## src/rtl/key_conditioner.sv

```systemverilog
// ----------------------------------------------------------------------------
// key_conditioner
//
// Front-end stage for the digital lock keypad. Takes four raw push buttons,
// synchronises and debounces each one independently, then runs a small press
// FSM that accepts exactly one key at a time. It presents a clean held key
// code and single-cycle press/release strobes, and flags illegal multi-key
// presses. keyPress is also used downstream to restart the lock's timeout.
//
// Parameters
//   clockFrequency  input clock frequency in Hz
//   debounceMs      time a button must be stable before it is accepted, ms
//   keyActiveLow    1: raw button reads 0 when pressed
//
// Ports
//   clock          in   system clock, rising edge
//   reset          in   asynchronous reset, active-low
//   rawKey[3:0]    in   unsynchronised push-button inputs
//   key[3:0]       out  debounced one-hot key, held while pressed, else 0
//   keyPress       out  1-cycle strobe on each valid new press
//   keyRelease     out  1-cycle strobe when the held key is released
//   multiKeyError  out  1-cycle strobe when more than one key is active
//   busy           out  high while a key is held or while locked out
// ----------------------------------------------------------------------------
module key_conditioner #(
    parameter int clockFrequency = 50000000,
    parameter int debounceMs     = 20,
    parameter int keyActiveLow   = 1
) (
    input  logic       clock,
    input  logic       reset,
    input  logic [3:0] rawKey,
    output logic [3:0] key,
    output logic       keyPress,
    output logic       keyRelease,
    output logic       multiKeyError,
    output logic       busy
);

    // Must come out >= 1 for the chosen parameters.
    localparam int DEBOUNCE_CYCLES = clockFrequency / 1000 * debounceMs;
    localparam int COUNT_WIDTH     = $clog2(DEBOUNCE_CYCLES + 1);
    localparam logic [COUNT_WIDTH-1:0] LAST_COUNT = COUNT_WIDTH'(DEBOUNCE_CYCLES - 1);

    typedef enum logic [1:0] {
        IDLE    = 2'd0,
        PRESSED = 2'd1,
        LOCKOUT = 2'd2
    } stateType;

    // Internally a pressed button is always 1, whatever the board wiring, so
    // the released/reset value of every sync and stable bit is 0.
    logic [3:0] pressedRaw;
    logic [3:0] syncFirst;
    logic [3:0] syncKey;
    logic [3:0] stableKey;
    stateType   state;

    assign pressedRaw = (keyActiveLow != 0) ? ~rawKey : rawKey;

    always_ff @(posedge clock or negedge reset) begin
        if (!reset) begin
            syncFirst <= 4'b0000;
            syncKey   <= 4'b0000;
        end else begin
            syncFirst <= pressedRaw;
            syncKey   <= syncFirst;
        end
    end

    // Each bit has its own counter. The counter only runs while the
    // synchronised input disagrees with the accepted value, so any glitch
    // shorter than DEBOUNCE_CYCLES restarts it from zero and is ignored.
    for (genvar i = 0; i < 4; i++) begin : gDebounce
        logic [COUNT_WIDTH-1:0] count;
        logic                   stableBit;

        always_ff @(posedge clock or negedge reset) begin
            if (!reset) begin
                count     <= '0;
                stableBit <= 1'b0;
            end else if (syncKey[i] == stableBit) begin
                count <= '0;
            end else if (count == LAST_COUNT) begin
                stableBit <= syncKey[i];
                count     <= '0;
            end else begin
                count <= count + 1'b1;
            end
        end

        assign stableKey[i] = stableBit;
    end

    // d & (d - 1) clears the lowest set bit, so it is non-zero exactly when
    // more than one key is active.
    logic [3:0] stableMinusOne;
    logic       anyKey;
    logic       severalKeys;

    assign stableMinusOne = stableKey - 4'd1;
    assign anyKey         = (stableKey != 4'b0000);
    assign severalKeys    = ((stableKey & stableMinusOne) != 4'b0000);

    // Press FSM. All outputs are registered; strobes default low every cycle
    // so each one lasts a single clock and at most one fires per edge.
    always_ff @(posedge clock or negedge reset) begin
        if (!reset) begin
            state         <= IDLE;
            key           <= 4'b0000;
            keyPress      <= 1'b0;
            keyRelease    <= 1'b0;
            multiKeyError <= 1'b0;
            busy          <= 1'b0;
        end else begin
            keyPress      <= 1'b0;
            keyRelease    <= 1'b0;
            multiKeyError <= 1'b0;

            case (state)
                IDLE: begin
                    if (severalKeys) begin
                        multiKeyError <= 1'b1;
                        key           <= 4'b0000;
                        busy          <= 1'b1;
                        state         <= LOCKOUT;
                    end else if (anyKey) begin
                        key      <= stableKey;
                        keyPress <= 1'b1;
                        busy     <= 1'b1;
                        state    <= PRESSED;
                    end
                end

                PRESSED: begin
                    if (stableKey == key) begin
                        busy <= 1'b1;
                    end else if (!anyKey) begin
                        key        <= 4'b0000;
                        keyRelease <= 1'b1;
                        busy       <= 1'b0;
                        state      <= IDLE;
                    end else begin
                        // A changed or added key is treated as tampering:
                        // drop the code without a release strobe.
                        key           <= 4'b0000;
                        multiKeyError <= 1'b1;
                        busy          <= 1'b1;
                        state         <= LOCKOUT;
                    end
                end

                LOCKOUT: begin
                    key <= 4'b0000;
                    if (!anyKey) begin
                        busy  <= 1'b0;
                        state <= IDLE;
                    end else begin
                        busy <= 1'b1;
                    end
                end

                default: begin
                    key   <= 4'b0000;
                    busy  <= 1'b0;
                    state <= IDLE;
                end
            endcase
        end
    end

endmodule

```

## config.mk

```make
export PLATFORM = ihp-sg13g2
export DESIGN_NAME = key_conditioner
export DESIGN_NICKNAME = d
export VERILOG_FILES = /design/src/rtl/key_conditioner.sv
export SDC_FILE = /design/constraint.sdc
export NUM_CORES = 1
export LEC_CHECK = 0
export BUFFER_PORTS_ARGS = -buffer_cell sg13g2_buf_2
export CAP_MARGIN = 30
export CORE_MARGIN = 17
export CORE_UTILIZATION = 50
export DETAILED_ROUTE_END_ITERATION = 16
export MAX_ROUTING_LAYER = Metal4
export PLACE_DENSITY = 0.69
export SLEW_MARGIN = 20
export SYNTH_ARGS = -nofsm -noshare
export SYNTH_HDL_FRONTEND = slang
export SYNTH_SLANG_ARGS = --single-unit
```

## constraint.sdc

```tcl
create_clock -name clock -period 2.8 [get_ports clock]
set_input_delay 0.14 -clock clock [delete_from_list [all_inputs] [get_ports clock]]
set_output_delay 0.14 -clock clock [all_outputs]
set_load 0.005 [all_outputs]
```

==> out/results.ini, run 1 <==
[floorplan]
ios=14
nWellTaps=0
start_util=0.521
rows=35
die_w_microns=171
dieArea_sq_mm=0.0293
die_y_microns=171
core-area_sq_mm=0.0181

[sta]
finalCriticalPeriod_ps=1420
drv_fanout=1
relSlewSlack=0.839
rsz0062_at_grt=false
finalSetupTns_ps=0
finalCritPeriodShare=0.507
worst_slew_pin_slew_ps=403
finClkSkew_ps=5.28
slew_violations=0
whs_ps=33.5
setup_viol=0
finalHoldViolCount=0
fmax_mhz=705

[placement]
place_area_sq_mm=0.00930
hpwl_mm=8.95
gp_congestion=0.566
dp_cells=533
io_buffers=13

[worst_setup_path]
cp-start-kind=flop
r2r_cells=4
cp.arrival_ps=1610
critPathLaunch=gDebounce[1].count[0]$_DFF_PN0_
regToRegSetupSlack_ps=1380
critPathMaxFanout=8
required_ps=2990
endpoint_kind=flop
criticalPathCategory=reg2reg
rr_endpoint=gDebounce[1].count[17]$_DFF_PN0_
regToRegStartpoint=gDebounce[1].count[0]$_DFF_PN0_

[power]
max-vdd-ir-drop_mv=2.75
intPower_w=0.00245
power_density_mw_per_mm2=290
power_leakage_nw=561
clockPowerShare=0.279
p_comb_frac=0.019
p_switching_w=0.000399
switching_share=0.140
seqPwrFrac=0.702

[detailed_routing]
drt-initial-drc-count=195
via_count=3662
wl_metal2_mm=6.61
wl_metal3_mm=5.54
firstDrtPassIters=4
routed_via_density=6.49
wl_mm=12.4
drcViolationCount=0
route.metal4.wl_microns=231
drtAntennaViolNets=0
drt-wirelength-per-cell_microns=21.9

[logic_synthesis]
synth_area_leaders=dfrbpq_1, xnor2_1, nor2_1
synth_top_area_cell=dfrbpq_1
ys_types=32
synth_commonest_cells=dfrbpq_1, nor2_1, xnor2_1
postSynthAreaPerCell_sq_um=17.6
netlist_area_sq_mm=0.00943
yosysSeqAreaShare=0.530
ys.flop_type=dfrbpq_1
ys_warn_count=1
ys_seq_elements=102
yosysTopAreaCellShare=0.530
synthesis.nets=541
synthCells=535
yosysMostFrequentCell=dfrbpq_1

[cts]
cts_hold_buffers=4
cts_made_buffers=17
ctsLongestPathBuffers=2
clkTransAtPathRegs_ps=40
cts_root_buf=buf_4
cts_tree=done
postCtsSetupBuffers=0
clk_latency_ps=340
clock_sinks=102
cts_resized=0
htree_levels=4

[grt]
grt_usage=0.0844
grt_pass1_vias=3802
antenna_found_initial=0
gr-total-overflow=0
grt_max_degree=17
grt_pass1_wl_mm=21.5

[cells_and_area]
fin_area_sq_mm=0.00981
seq_area_sq_mm=0.00500
layout-drive-gt1-share=0.0638
fin_cells=564
syn2layout_area_growth_pct=4.08
n_antenna_cell=0
multi_input_area_sq_mm=0.00384
fillerInstances=985
nets=562

[run_status]
violations=max-fanout violations
status=finished with violations

[run]
max_cap_violations=0

[worst_hold_path]
min_path_type=in2async

## logic make-up (layout without fill, tap and decap cells)
family,count (synthesis),count (layout),synth area share
AOI/OAI and AO/OA,56,56,0.0583
xor gates and xnor gates,60,60,0.0924
buffers and inverters,70,99,0.0631
DFF,102,102,0.530
muxes,7,7,0.0135
and+or+nand+nor,240,240,0.243
## power groups by stage
stage	combinational, W	sequential, W	clock (W)
6_report	0.0000546	0.00200	0.000794
5_1_grt	0.0000619	0.00200	0.000870
4_1_cts	0.0000558	0.00200	0.000814
3_5_place_dp	0.0000522	0.00202	0
3_3_place_gp	0.0000509	0.00202	0
2_1_floorplan	0.0000271	0.00202	0
## metal layers
metal   global-route usage  share of wire
Metal2               0.153           0.53
Metal3              0.0965           0.45
Metal4                   0          0.019
Metal5                   -              0
## through the flow
stage / util / setup WS [ps] / power, W
floorplan: - / 1680 / 0.00204
global placement: 0.514 / 1480 / 0.00207
detailed placement: 0.514 / 1400 / 0.00207
CTS: 0.542 / 1390 / 0.00287
global route: 0.542 / 1290 / 0.00293
finish: 0.542 / 1380 / 0.00284
## layout make-up
type / count / area share
Sequential cell: 102 / 0.509
Timing Repair Buffer: 45 / 0.0394
Inverter: 27 / 0.0150
Clock buffer: 17 / 0.0399
Multi-Input combinational cell: 363 / 0.391
Clock inverter: 10 / 0.00555
## worst max-delay path by stage
stage / slack [ps] / endpoint / cells after the start
after floorplan: 1680 / gDebounce[1].count[19]$_DFF_PN0_ / 7
after global placement: 1480 / gDebounce[1].count[19]$_DFF_PN0_ / 4
after detailed placement: 1400 / gDebounce[1].count[17]$_DFF_PN0_ / 4
after CTS: 1390 / gDebounce[1].count[17]$_DFF_PN0_ / 4
after global routing: 1290 / gDebounce[1].count[17]$_DFF_PN0_ / 4
final: 1380 / gDebounce[1].count[17]$_DFF_PN0_ / 4
## sequential cells by signal (all words and copies together) (netlist names)
| signal | cells |
|---|---|
| gDebounce.stableBit | 4 |
| keyPress | 1 |
| multiKeyError | 1 |
| gDebounce.count | 80 |
| syncKey | 4 |
| syncFirst | 4 |
| keyRelease | 1 |
| busy | 1 |
| key | 4 |
| state | 2 |
## layout by cell type, fill, tap and decap left out
cell and count:
a21o_1 2, a21oi_1 20, a21oi_2 2, a221oi_1 4, a22oi_1 1, and2_1 7, and3_1 6, and4_1 8
buf_1 28, buf_2 13, buf_4 1, buf_8 16, dfrbpq_1 102, dlygate4sd3_1 4, inv_1 37, mux2_1 7
nand2_1 31, nand2b_1 4, nand3_1 21, nand3b_1 7, nand4_1 30, nor2_1 66, nor2b_1 7, nor3_1 12
nor3_2 1, nor4_1 16, nor4_2 3, o21ai_1 27, or2_1 4, or3_1 14, or4_1 3, xnor2_1 39
xor2_1 21
## critical path, stage by stage, from the launching register on
cell and delay, ps:
dfrbpq_1 240, nand4_1 360, or4_1 370, or3_1 160, a221oi_1 140
Power figures use the tool's default switching activity.
==> inputs of run 2 (changes only) <==
--- a/config.mk
+++ b/config.mk
@@ -5,6 +5,7 @@
 export SDC_FILE = /design/constraint.sdc
 export NUM_CORES = 1
 export LEC_CHECK = 0
+export ABC_AREA = 1
 export BUFFER_PORTS_ARGS = -buffer_cell sg13g2_buf_2
 export CAP_MARGIN = 30
 export CORE_MARGIN = 17
==> constraint.sdc (replaced) <==
create_clock -name clock -period 1.4 [get_ports clock]
set_input_delay 0.07 -clock clock [delete_from_list [all_inputs] [get_ports clock]]
set_output_delay 0.07 -clock clock [all_outputs]
set_load 0.005 [all_outputs]
==> run 2 against run 1 <==
The run ends with max-fanout violations, negative setup slack unresolved; combinational power up 140%; worst setup slack worse by 1600 ps; largest cell class unchanged; sequential share of layout area down 1.4 points; critical path depth up 9; routed wire length up 2.2%; utilization up 9.0 points; clock-buffer cell count unchanged; synthesized cell count down 7.3%; flip-flop and latch count unchanged.
==> out/results.ini, run 2 <==
[worst_setup_path]
criticalPathCategory=reg2reg
cp.arrival_ps=1790
cp_top_family=simple AND/OR/NAND/NOR gates
endpoint_kind=flop
path_cells=nand3_1, nor2b_1, nand2_2, nor2b_2, nand2_2, nor3_2, nand2_2, nor3_2, nand2_2, nor4_2, buf_2, nand3_1, a21oi_1
regToRegStartpoint=gDebounce[3].count[1]$_DFF_PN0_
cp-start-kind=flop
regToRegSetupSlack_ps=-170
r2r_cells=13
crit_path_max_incr_delay_ps=190
critPathMaxFanout=5
required_ps=1620
critPathSlowestCell=dfrbpq_1
crit_top_cell=nand2_2
path_buf_inv=1
rr_endpoint=gDebounce[3].count[19]$_DFF_PN0_

[cts]
cts_tree=done
clkTransAtPathRegs_ps=40
clock_sinks=102
htree_levels=4
ctsLongestPathBuffers=2
cts_made_buffers=17
cts_root_buf=buf_4
clk_latency_ps=340

[cells_and_area]
layout-drive-gt1-share=0.191
syn2layout_area_growth_pct=22.2
n_antenna_cell=0
final_cell_mix=buf_1, dfrbpq_1, nor2_1
fin_area_sq_mm=0.0101
largest-register=gDebounce.count
nets=669
fillerInstances=795
largest_reg_flops=80
final_common_cell=buf_1

[sta]
setup_viol=25
relSlewSlack=0.903
finClkSkew_ps=7.73
fmax_mhz=636
drv_fanout=1
slew_violations=0
finalCritPeriodShare=1.12
rsz0062_at_grt=true
final.setup.worst_slack_ps=-172
finalHoldViolCount=0
finalCriticalPeriod_ps=1570
worst_slew_pin_slew_ps=242
whs_ps=192

[placement]
io_buffers=13
place_area_sq_mm=0.00898
gp_congestion=0.569
hpwl_mm=8.53

[logic_synthesis]
ys.flop_type=dfrbpq_1
postSynthAreaPerCell_sq_um=16.7
ys_types=24
synthCells=496
synthesis.nets=502
synth_commonest_cells=dfrbpq_1, nor2_1, inv_1
ys_seq_elements=102
yosysTopAreaCellShare=0.604
yosysMostFrequentCell=dfrbpq_1
yosysSeqAreaShare=0.604
netlist_area_sq_mm=0.00827
synth_area_leaders=dfrbpq_1, nor2_1, nor3_1
synth_top_area_cell=dfrbpq_1
ys_warn_count=1

[worst_hold_path]
min_path_type=reg2reg
holdPathEnd=syncKey[0]$_DFF_PN0_
holdCritStartpoint=syncFirst[0]$_DFF_PN0_
hold_depth=0

[power]
power_density_mw_per_mm2=562
power_leakage_nw=421
p_total_w=0.00569
max-vdd-ir-drop_mv=5.33

[floorplan]
ios=14
die_w_microns=163
start_util=0.518
die_y_microns=163
rows=33
core-area_sq_mm=0.0160
dieArea_sq_mm=0.0265
nWellTaps=0

[detailed_routing]
drtAntennaViolNets=0
firstDrtPassIters=4
via_count=3761
drt-wirelength-per-cell_microns=18.8
drcViolationCount=0
routed_via_density=5.61
wl_mm=12.6
drt-initial-drc-count=219

[grt]
grt_max_degree=17
grt_pass1_wl_mm=21.7
grt_pass1_vias=3853
gr-total-overflow=0
grt_usage=0.0969
antenna_found_initial=0

[run_status]
status=finished with violations
violations=max-fanout violations, negative setup slack

[run]
max_cap_violations=0

run 2: area by class of cell:
type	count	area, sq um	area share
clock inverter	10	54.4	0.00538
timing repair buffer	152	1200	0.118
inverter	75	430	0.0425
multi-input combinational	315	3030	0.300
clock buffer	17	392	0.0388
sequential	102	5010	0.495
run 2: how the worst max path moves through the flow:
| stage | startpoint | to | cells past startpoint |
|---|---|---|---|
| 2_1_floorplan | gDebounce[2].count[1]$_DFF_PN0_ | gDebounce[2].count[19]$_DFF_PN0_ | 10 |
| 3_3_place_gp | gDebounce[3].count[1]$_DFF_PN0_ | gDebounce[3].count[18]$_DFF_PN0_ | 14 |
| 3_5_place_dp | gDebounce[0].count[2]$_DFF_PN0_ | gDebounce[0].count[17]$_DFF_PN0_ | 16 |
| 4_1_cts | gDebounce[3].count[2]$_DFF_PN0_ | gDebounce[3].count[19]$_DFF_PN0_ | 12 |
| 5_1_grt | gDebounce[1].count[2]$_DFF_PN0_ | gDebounce[1].count[17]$_DFF_PN0_ | 16 |
| 6_report | gDebounce[3].count[1]$_DFF_PN0_ | gDebounce[3].count[19]$_DFF_PN0_ | 13 |
run 2: power by group:
| group | switching, W | internal (W) |
|---|---|---|
| sequential | 0.00000970 | 0.00397 |
| combinational | 0.0000859 | 0.0000469 |
| clock | 0.000692 | 0.000884 |
| total | 0.000788 | 0.00490 |
run 2: metal layers:
metal / vias up / track usage / wire, microns
Metal1: 2029 / - / -
Metal2: 1633 / 0.187 / 7220
Metal3: 99 / 0.102 / 5010
Metal4: 0 / 0 / 419
Metal5: - / - / 0
run 2: worst register-to-register path, delay by kind of cell (launching register included):
kind,cells,stage delay [ps]
simple gates,11,1050
flops,1,190
buf+inv,1,140
compound gates,1,90
run 2: cells by family (layout without fill, tap and decap cells):
kind of cell / after synthesis / count (layout) / share of synthesized area
and+or+nand+nor: 283 / 283 / 0.299
DFF: 102 / 102 / 0.604
buffers and inverters: 79 / 254 / 0.0529
AOI/OAI and AO/OA: 21 / 21 / 0.0232
xor gates and xnor gates: 8 / 8 / 0.0140
muxes: 3 / 3 / 0.00658
run 2: through the flow:
step | TNS (ps) | cells | setup slack (ps) | utilization
after floorplan | -1520 | 496 | -136 | -
after global placement | -858 | 582 | -111 | 0.561
after detailed placement | -1770 | 582 | -150 | 0.561
after CTS | -1460 | 677 | -122 | 0.628
after global routing | -6730 | 671 | -322 | 0.633
final | -2720 | 671 | -172 | 0.633
run 2: timing repair:
action | 4_1_cts | 5_1_grt
endpoints found under the setup margin | 23 | 46
resized for setup | 22 | 33
pin swaps | 16 | 17
hold buffers | 5 | 0
hold endpoints to repair | 5 | 0
setup buffers | 65 | 24
==> inputs of run 3 (changes only) <==
--- a/config.mk
+++ b/config.mk
@@ -6,13 +6,14 @@
 export NUM_CORES = 1
 export LEC_CHECK = 0
 export ABC_AREA = 1
-export BUFFER_PORTS_ARGS = -buffer_cell sg13g2_buf_2
+export BUFFER_PORTS_ARGS = -buffer_cell sg13g2_buf_4
 export CAP_MARGIN = 30
 export CORE_MARGIN = 17
 export CORE_UTILIZATION = 50
 export DETAILED_ROUTE_END_ITERATION = 16
 export MAX_ROUTING_LAYER = Metal4
 export PLACE_DENSITY = 0.69
+export SETUP_SLACK_MARGIN = 0.02
 export SLEW_MARGIN = 20
 export SYNTH_ARGS = -nofsm -noshare
 export SYNTH_HDL_FRONTEND = slang
==> run 3 against run 2 <==
The flow still finishes with violations (max-fanout violations, negative setup slack); critical path depth grew 4; sequential share of layout area is 1.5 points lower; final cell count is 3.7% higher; critical path type unchanged.
==> out/results.ini, run 3 (same netlist as run 2, synthesis figures left out) <==
[run_status]
status=finished with violations
violations=max-fanout violations, negative setup slack

[cts]
clock_sinks=102
cts_tree=done
cts_made_buffers=17
cts_root_buf=buf_4
ctsLongestPathBuffers=2
htree_levels=4
clk_latency_ps=340
clkTransAtPathRegs_ps=40

[cells_and_area]
largest-register=gDebounce.count
final_cell_mix=buf_1, dfrbpq_1, nor2_1
n_antenna_cell=0
fin_util=0.652
nets=689
layout-drive-gt1-share=0.190
fin_area_sq_mm=0.0104
final_common_cell=buf_1
syn2layout_area_growth_pct=26.1
largest_reg_flops=80

[detailed_routing]
drcViolationCount=0
routed_via_density=5.54
drtAntennaViolNets=0
via_count=3856
firstDrtPassIters=4
drt-initial-drc-count=186
wl_mm=13.1
drt-wirelength-per-cell_microns=18.8

[sta]
setup_viol=25
fmax_mhz=640
slew_violations=0
finalHoldViolCount=0
drv_fanout=1
worst_slew_pin_slew_ps=253
finalCritPeriodShare=1.12
finalCriticalPeriod_ps=1560
finClkSkew_ps=4.61
whs_ps=196
relSlewSlack=0.899
final.setup.worst_slack_ps=-164
rsz0062_at_grt=true

[worst_setup_path]
endpoint_kind=flop
cp-start-kind=flop
required_ps=1630
regToRegSetupSlack_ps=-160
critPathMaxFanout=5
r2r_cells=17
cp.arrival_ps=1790
rr_endpoint=gDebounce[0].count[19]$_DFF_PN0_
regToRegStartpoint=gDebounce[0].count[0]$_DFF_PN0_
criticalPathCategory=reg2reg

[floorplan]
core-area_sq_mm=0.0160
nWellTaps=0
die_w_microns=163
dieArea_sq_mm=0.0265
start_util=0.518
ios=14
rows=33
die_y_microns=163

[run]
max_cap_violations=0

[power]
power_leakage_nw=409
max-vdd-ir-drop_mv=5.96
p_total_w=0.00575
power_density_mw_per_mm2=551

[grt]
grt_max_degree=17
antenna_found_initial=0
gr-total-overflow=0
grt_pass1_wl_mm=22.1
grt_usage=0.0984
grt_pass1_vias=3920

[worst_hold_path]
holdCritStartpoint=syncFirst[2]$_DFF_PN0_
min_path_type=reg2reg
holdPathEnd=syncKey[2]$_DFF_PN0_
hold_depth=0

[placement]
io_buffers=13
dp_slack_ps=-130
place_area_sq_mm=0.00906
gp_congestion=0.573
hpwl_mm=8.68

## run 3: changes by cell type in the layout (fill, tap and decap cells not counted), moves of 9 or more
cell and delta:
nor3_2 +9, nor3_1 -9, buf_2 -14, buf_1 +25, buf_4 +13
## run 3: stage by stage
| stage | TNS (ps) | cells |
|---|---|---|
| after global routing | -6110 | 696 |
| after global placement | -608 | 584 |
| final | -2180 | 696 |
| after floorplan | -1520 | 496 |
| after CTS | -998 | 712 |
| after detailed placement | -1260 | 584 |
## run 3: report_power, final
group          total [W]  switching (W)  internal, W
clock network    0.00163       0.000708     0.000924
logic           0.000141      0.0000894    0.0000517
registers        0.00398     0.00000965      0.00397
## run 3: how the worst max path moves through the flow
stage / cells after the start / from / to / slack (ps)
after floorplan: 10 / gDebounce[2].count[1]$_DFF_PN0_ / gDebounce[2].count[19]$_DFF_PN0_ / -140
after global placement: 16 / gDebounce[0].count[2]$_DFF_PN0_ / gDebounce[0].count[17]$_DFF_PN0_ / -90
after detailed placement: 14 / gDebounce[3].count[1]$_DFF_PN0_ / gDebounce[3].count[18]$_DFF_PN0_ / -130
after CTS: 15 / gDebounce[3].count[1]$_DFF_PN0_ / gDebounce[3].count[18]$_DFF_PN0_ / -100
after global routing: 15 / gDebounce[3].count[0]$_DFF_PN0_ / gDebounce[3].count[18]$_DFF_PN0_ / -290
final: 17 / gDebounce[0].count[0]$_DFF_PN0_ / gDebounce[0].count[19]$_DFF_PN0_ / -160
## run 3: final cells by class
type                       instances  area (sq um)
clock inverter                    10          54.4
sequential                       102          5010
fill                             763          5560
timing repair buffer             172          1430
clock buffer                      22           428
multi-input combinational        315          3080
inverter                          75           428
## run 3: worst max-delay path, stage by stage (launching register included)
cell and delay [ps]:
dfrbpq_2 190, nand3_1 90, buf_1 90, nor2b_2 70, nand2_2 70, nor2b_2 70, nand2_2 60, nor2b_2 60
nand2_2 60, nor2b_2 70, nand2_2 60, nor3_2 90, nand2_2 70, nor2b_2 100, buf_1 90, nand4_1 120
nand2_1 60, nor2_1 30
## run 3: metal layers
layer | part of all wire | routed length, microns | vias up | track usage
Metal4 | 0.033 | 428 | 0 | 0.00121
Metal3 | 0.39 | 5110 | 71 | 0.102
Metal5 | 0 | 0 | - | -
Metal1 | - | - | 2070 | -
Metal2 | 0.58 | 7580 | 1715 | 0.191
## run 3: what timing repair did
item | in CTS | in global routing
hold buffers | 5 | 0
setup buffers | 92 | 24
endpoints found under the setup margin | 21 | 44
pin swaps | 21 | 21
resized for setup | 20 | 40
endpoints found under the hold margin | 6 | 0
